--- config.mk ---
export PLATFORM = asap7
export DESIGN_NAME = instruction_fetch_queue
export DESIGN_NICKNAME = d
export VERILOG_FILES = /design/src/rtl/instruction_fetch_queue.sv
export SDC_FILE = /design/constraint.sdc
export NUM_CORES = 1
export LEC_CHECK = 0
export BUFFER_PORTS_ARGS = -buffer_cell BUFx2_ASAP7_75t_R
export CAP_MARGIN = 0
export CORE_MARGIN = 1.5
export CORE_UTILIZATION = 40
export CORNER = WC
export CTS_CLUSTER_DIAMETER = 40
export DETAILED_ROUTE_END_ITERATION = 7
export PLACE_DENSITY = 0.59
export SETUP_SLACK_MARGIN = 40.0
export SLEW_MARGIN = 20
export SYNTH_ARGS = -nofsm -noshare
export SYNTH_HDL_FRONTEND = slang
export SYNTH_SLANG_ARGS = --single-unit
export TNS_END_PERCENT = 30
--- constraint.sdc ---
# times in ps, capacitances in fF
create_clock -name clk -period 580 [get_ports clk]
set_input_delay 116 -clock clk [delete_from_list [all_inputs] [get_ports clk]]
set_output_delay 116 -clock clk [all_outputs]
set_load 3 [all_outputs]
--- src/rtl/instruction_fetch_queue.sv ---
// Fetch front-end: owns the fetch PC and prefetches ROM words into a small
// circular queue of {instruction, pc+4} so decode can stall without losing fetched words.
module instruction_fetch_queue #(
    parameter int unsigned  DEPTH    = 4,
    parameter logic [31:0]  RESET_PC = 32'h0040_0000,
    localparam int unsigned PTR_W    = $clog2(DEPTH)
) (
    input  logic             clk,
    input  logic             reset,
    output logic [31:0]      rom_address_o,
    input  logic [31:0]      rom_instruction_i,
    input  logic             stall_i,
    input  logic             redirect_i,
    input  logic [31:0]      redirect_pc_i,
    output logic             instr_valid_o,
    output logic [31:0]      instr_o,
    output logic [31:0]      pc_plus_4_o,
    output logic [PTR_W:0]   count_o,
    output logic             misaligned_o
);

    localparam logic [PTR_W:0]   FULL_COUNT = (PTR_W + 1)'(DEPTH);
    localparam logic [PTR_W:0]   COUNT_ONE  = (PTR_W + 1)'(1);
    localparam logic [PTR_W-1:0] PTR_ONE    = PTR_W'(1);

    logic [31:0]      fetch_pc_r;
    logic [31:0]      fetch_pc_next;
    logic [31:0]      instr_mem [DEPTH];
    logic [31:0]      pc4_mem   [DEPTH];
    logic [PTR_W-1:0] wr_ptr_r;
    logic [PTR_W-1:0] rd_ptr_r;
    logic [PTR_W:0]   count_r;
    logic             misaligned_r;

    logic head_valid;
    logic full;
    logic pop;
    logic push;

    // Handshake toward decode: a head word is consumed on any cycle where
    // instr_valid_o=1 and stall_i=0 (no redirect); stall_i holds the head.
    // Pushing into a full queue is allowed only when the head leaves that cycle.
    always_comb begin
        head_valid    = (count_r != '0);
        full          = (count_r == FULL_COUNT);
        pop           = head_valid & ~stall_i & ~redirect_i;
        push          = ~redirect_i & (~full | pop);
        fetch_pc_next = fetch_pc_r + 32'd4;
    end

    assign rom_address_o = fetch_pc_r;
    assign instr_valid_o = head_valid;
    assign instr_o       = head_valid ? instr_mem[rd_ptr_r] : 32'h0;
    assign pc_plus_4_o   = head_valid ? pc4_mem[rd_ptr_r]   : 32'h0;
    assign count_o       = count_r;
    assign misaligned_o  = misaligned_r;

    // Storage carries no reset; validity is tracked by count_r alone.
    always_ff @(posedge clk) begin
        if (!reset && push) begin
            instr_mem[wr_ptr_r] <= rom_instruction_i;
            pc4_mem[wr_ptr_r]   <= fetch_pc_next;
        end
    end

    always_ff @(posedge clk) begin
        if (reset) begin
            fetch_pc_r   <= RESET_PC;
            wr_ptr_r     <= '0;
            rd_ptr_r     <= '0;
            count_r      <= '0;
            misaligned_r <= 1'b0;
        end else if (redirect_i) begin
            fetch_pc_r   <= {redirect_pc_i[31:2], 2'b00};
            wr_ptr_r     <= '0;
            rd_ptr_r     <= '0;
            count_r      <= '0;
            misaligned_r <= |redirect_pc_i[1:0];
        end else begin
            misaligned_r <= 1'b0;
            if (push) begin
                wr_ptr_r   <= wr_ptr_r + PTR_ONE;
                fetch_pc_r <= fetch_pc_next;
            end
            if (pop) begin
                rd_ptr_r <= rd_ptr_r + PTR_ONE;
            end
            case ({push, pop})
                2'b10:   count_r <= count_r + COUNT_ONE;
                2'b01:   count_r <= count_r - COUNT_ONE;
                default: count_r <= count_r;
            endcase
        end
    end

endmodule

==> impl_results.md <==
- Fin nets: 1796
- CTS root buffer: BUFx8
- Reg-to-reg endpoint: pc4_mem[1][22]
- WL final: 4.45 mm
- M4 Wirelength: 382 µm
- Placed inst area: 212 µm²
- Max H-tree Level: 1
- CP arrival: 471 ps
- Max Cap Violations: 0
- DRC errors left: 0
- Synth-to-layout area growth: 13.3%
- FF-to-FF setup slack: 45 ps
- Crit path kind: reg2out
- Outcome: complete, but fails checks
- Sw frac: 0.250
- Setup WS post-layout: -7.34 ps
- CTS tree: done
- First-pass GRT wire length: 6.76 mm
- Buffers and inverters on the worst path: 3
- Leakage: 3.22 µW
- Crit path top cell by count: BUFx12f
- Critical Path Fanout Max: 26
- Initial core utilization: 0.404
- Mean post-synth cell area: 0.124 µm²
- RSZ-0062 raised after global routing: true
- Crit path cell chain: BUFx12f > BUFx12f > OA211x2 > OA21x2 > BUFx6f
- Hold violation count in the final report: 0
- Setup Skew: 13.0 ps
- Gate power share: 0.195
- CP endpoint kind: output pin
- Post-synth top flop: DFFHQNx1
- Die area: 642 µm²
- CTS Hold Bufs: 0
- DR vias: 13878
- Clk sinks: 288
- Slowest stage delay, CP: 122 ps
- Routed wl M3: 1.98 mm
- Clock-pin slew on the worst setup and hold paths: 24 ps
- Delay-heaviest family, CP: flip-flops
- N_diodes: 0
- PD cells: 5600 nW/µm²
- FF-to-FF Start: rom_address_o[4]
- Reg power frac: 0.494
- Number of global-route vias before repair: 12360
- Most common cell in the netlist: DFFHQNx1
- Final min period: 587 ps
- Max Freq: 1700 MHz
- Yosys warnings: 1
- Seq/Total Area, Yosys: 0.421
- Total power: 1270 µW
- Top cells by area, synth: DFFHQNx1 (42%), AO21x1 (12%), OA211x2 (8.2%), NAND2x1 (6.2%), AND2x2 (5.9%)
- Clk Latency, worst-skew pair: 126 ps
- Fin area: 226 µm²
- Post-Synthesis Cells: 1615
- Share of the synthesized area in the top cell type: 0.421
- Number of synthesized register bits: 288
- Post-route ant nets: 0
- Synth cell types: 29
- Clock Path Buffers: 3
- Initial DRC count: 253
- DIE WIDTH: 25.3 µm
- WHS: 24.2 ps
- Final setup viols: 31
- Synth cell count leaders: DFFHQNx1 (288), AO21x1 (269), INVx1 (171), NAND2x1 (141), OA211x2 (140)
- Fillers: 2556
- Final Max Tran Viols: 0
- Peak supply drop: 2340 µV
- DR WL/cell: 2.34 µm
- Asr flop ratio synth: 0
- Core area: 494 µm²
- Final Cycle Share: 1.01
- PortBufs: 164
- DRT M2 WL: 2.00 mm
- Number of CTS-inserted buffers: 18
- Mapped Area: 200 µm²
- CP Data Required Time: 464 ps
- DR pass1 iterations: 4
- Crit path to: pc_plus_4_o[6]
- Failing checks: setup timing
- WP depth: 5
- Slew margin rel.: 0.342
- DPL Wire Length: 2.99 mm
- RePlAce Congestion: 0.540
- Die height: 25.3 µm
- Util after Layout: 0.458
- GRT Overall Usage: 0.0808
- Worst reg2reg path depth: 6
- Vias per cell: 7.29
- Gr ovfl total: 0
- Area leader, netlist: DFFHQNx1
- Internal Power: 946 µW
- Largest net degree at the start of global routing: 51
- Worst Max-Slew Pin Slew: 211 ps
- Crit path launch type: flop
- Hold crit path type: in2reg
- Row count: 82
- Ratio of cells with drive above 1 in the final layout: 0.380
- Critical-path top delay cell: DFFHQNx3
- Clk pwr share: 0.311
- I/O pins: 169
- Switch Pwr: 317 µW
[routing by layer]
| metal | global-route usage | part of all wire |
|---|---|---|
| M5 | 0.0136 | 0.020 |
| M6 | 0 | 0 |
| M3 | 0.153 | 0.44 |
| M4 | 0.0221 | 0.086 |
| M2 | 0.206 | 0.45 |
| M7 | 0 | 0 |
[layout by cell type, fill, tap and decap left out, drive strengths merged, types with 2 or more instances in the layout]
cell type  instances
OR2               12
AO21             269
DFFHQN           288
OR3               28
BUF              254
AND3              11
OR5                3
OA211            140
AO22               3
NAND2            141
XNOR2             27
TIELO              4
OAI21              9
XOR2               2
AOI21              8
AND2             135
AO32               6
OA21              78
INV              175
NOR2             128
OR4               13
[through the flow]
| stage | setup slack (ps) | setup TNS, ps | instances |
|---|---|---|---|
| global placement | 35.9 | 0 | 1863 |
| CTS | -14.8 | -583 | 1899 |
| floorplan | 49.6 | 0 | 1618 |
| finish | -7.34 | -117 | 1904 |
| detailed placement | 32.1 | 0 | 1863 |
| global route | -24.5 | -1011 | 1904 |
[worst register-to-register path, stage delays in order, from the launching register on]
cell      delay (ps)
DFFHQNx1         101
OR5x2            113
OR3x2             82
OR3x1             71
OR3x1             58
XNOR2x2           53
AO21x1            31
[logic make-up (layout without fill, tap and decap cells)]
kind of cell	Yosys count	count (layout)	synth area share
AO/OA/AOI/OAI	515	515	0.257
XOR/XNOR	29	29	0.0236
buffers and inverters	308	430	0.0888
flip-flops	288	288	0.421
other	1	4	0.000219
AND/OR/NAND/NOR	474	474	0.210
[final cells by class]
class | instances | area (µm²) | share of cell area
multi-input cells | 1018 | 98.1 | 0.434
flip-flops and latches | 288 | 84.0 | 0.372
clock inverters | 5 | 0.758 | 0.00335
tie cells | 4 | 0.175 | 0.000774
repair buffers | 227 | 23.1 | 0.102
inverters | 171 | 7.54 | 0.0333
well taps | 164 | 4.78 | 0.0211
clock buffers | 27 | 7.64 | 0.0338
[how the worst min path moves through the flow]
stage | start | slack [ps] | to | cells after the start
6_report | redirect_pc_i[6] | 24 | rom_address_o[6] | 3
5_1_grt | redirect_pc_i[30] | 17 | rom_address_o[30] | 3
4_1_cts | redirect_pc_i[6] | 18 | rom_address_o[6] | 3
3_5_place_dp | pc4_mem[0][23] | 82 | pc4_mem[0][23] | 1
3_3_place_gp | pc4_mem[1][23] | 83 | pc4_mem[1][23] | 1
2_1_floorplan | pc4_mem[0][23] | 79 | pc4_mem[0][23] | 1
[power groups by stage]
| stage | logic [µW] | clock network, µW | registers (µW) |
|---|---|---|---|
| after floorplan | 202 | 0 | 636 |
| after global placement | 235 | 0 | 640 |
| after detailed placement | 237 | 0 | 640 |
| after CTS | 242 | 400 | 626 |
| after global routing | 261 | 412 | 630 |
| final | 246 | 394 | 626 |
[flip-flops by register name, indices dropped and copies added (netlist names), named ones only]
register,cells
rom_address_o,30
pc4_mem,120
misaligned_o,1
count_o,3
wr_ptr_r,2
instr_mem,128
rd_ptr_r,2
[what timing repair did]
| action | 4_1_cts | 5_1_grt |
|---|---|---|
| resized for setup | 83 | 72 |
| endpoints found under the setup margin | 74 | 130 |
| setup buffers | 3 | 4 |
| pin swaps | 13 | 16 |
| cloned | 1 | 1 |
No activity file was read; power rests on OpenSTA's default activity.
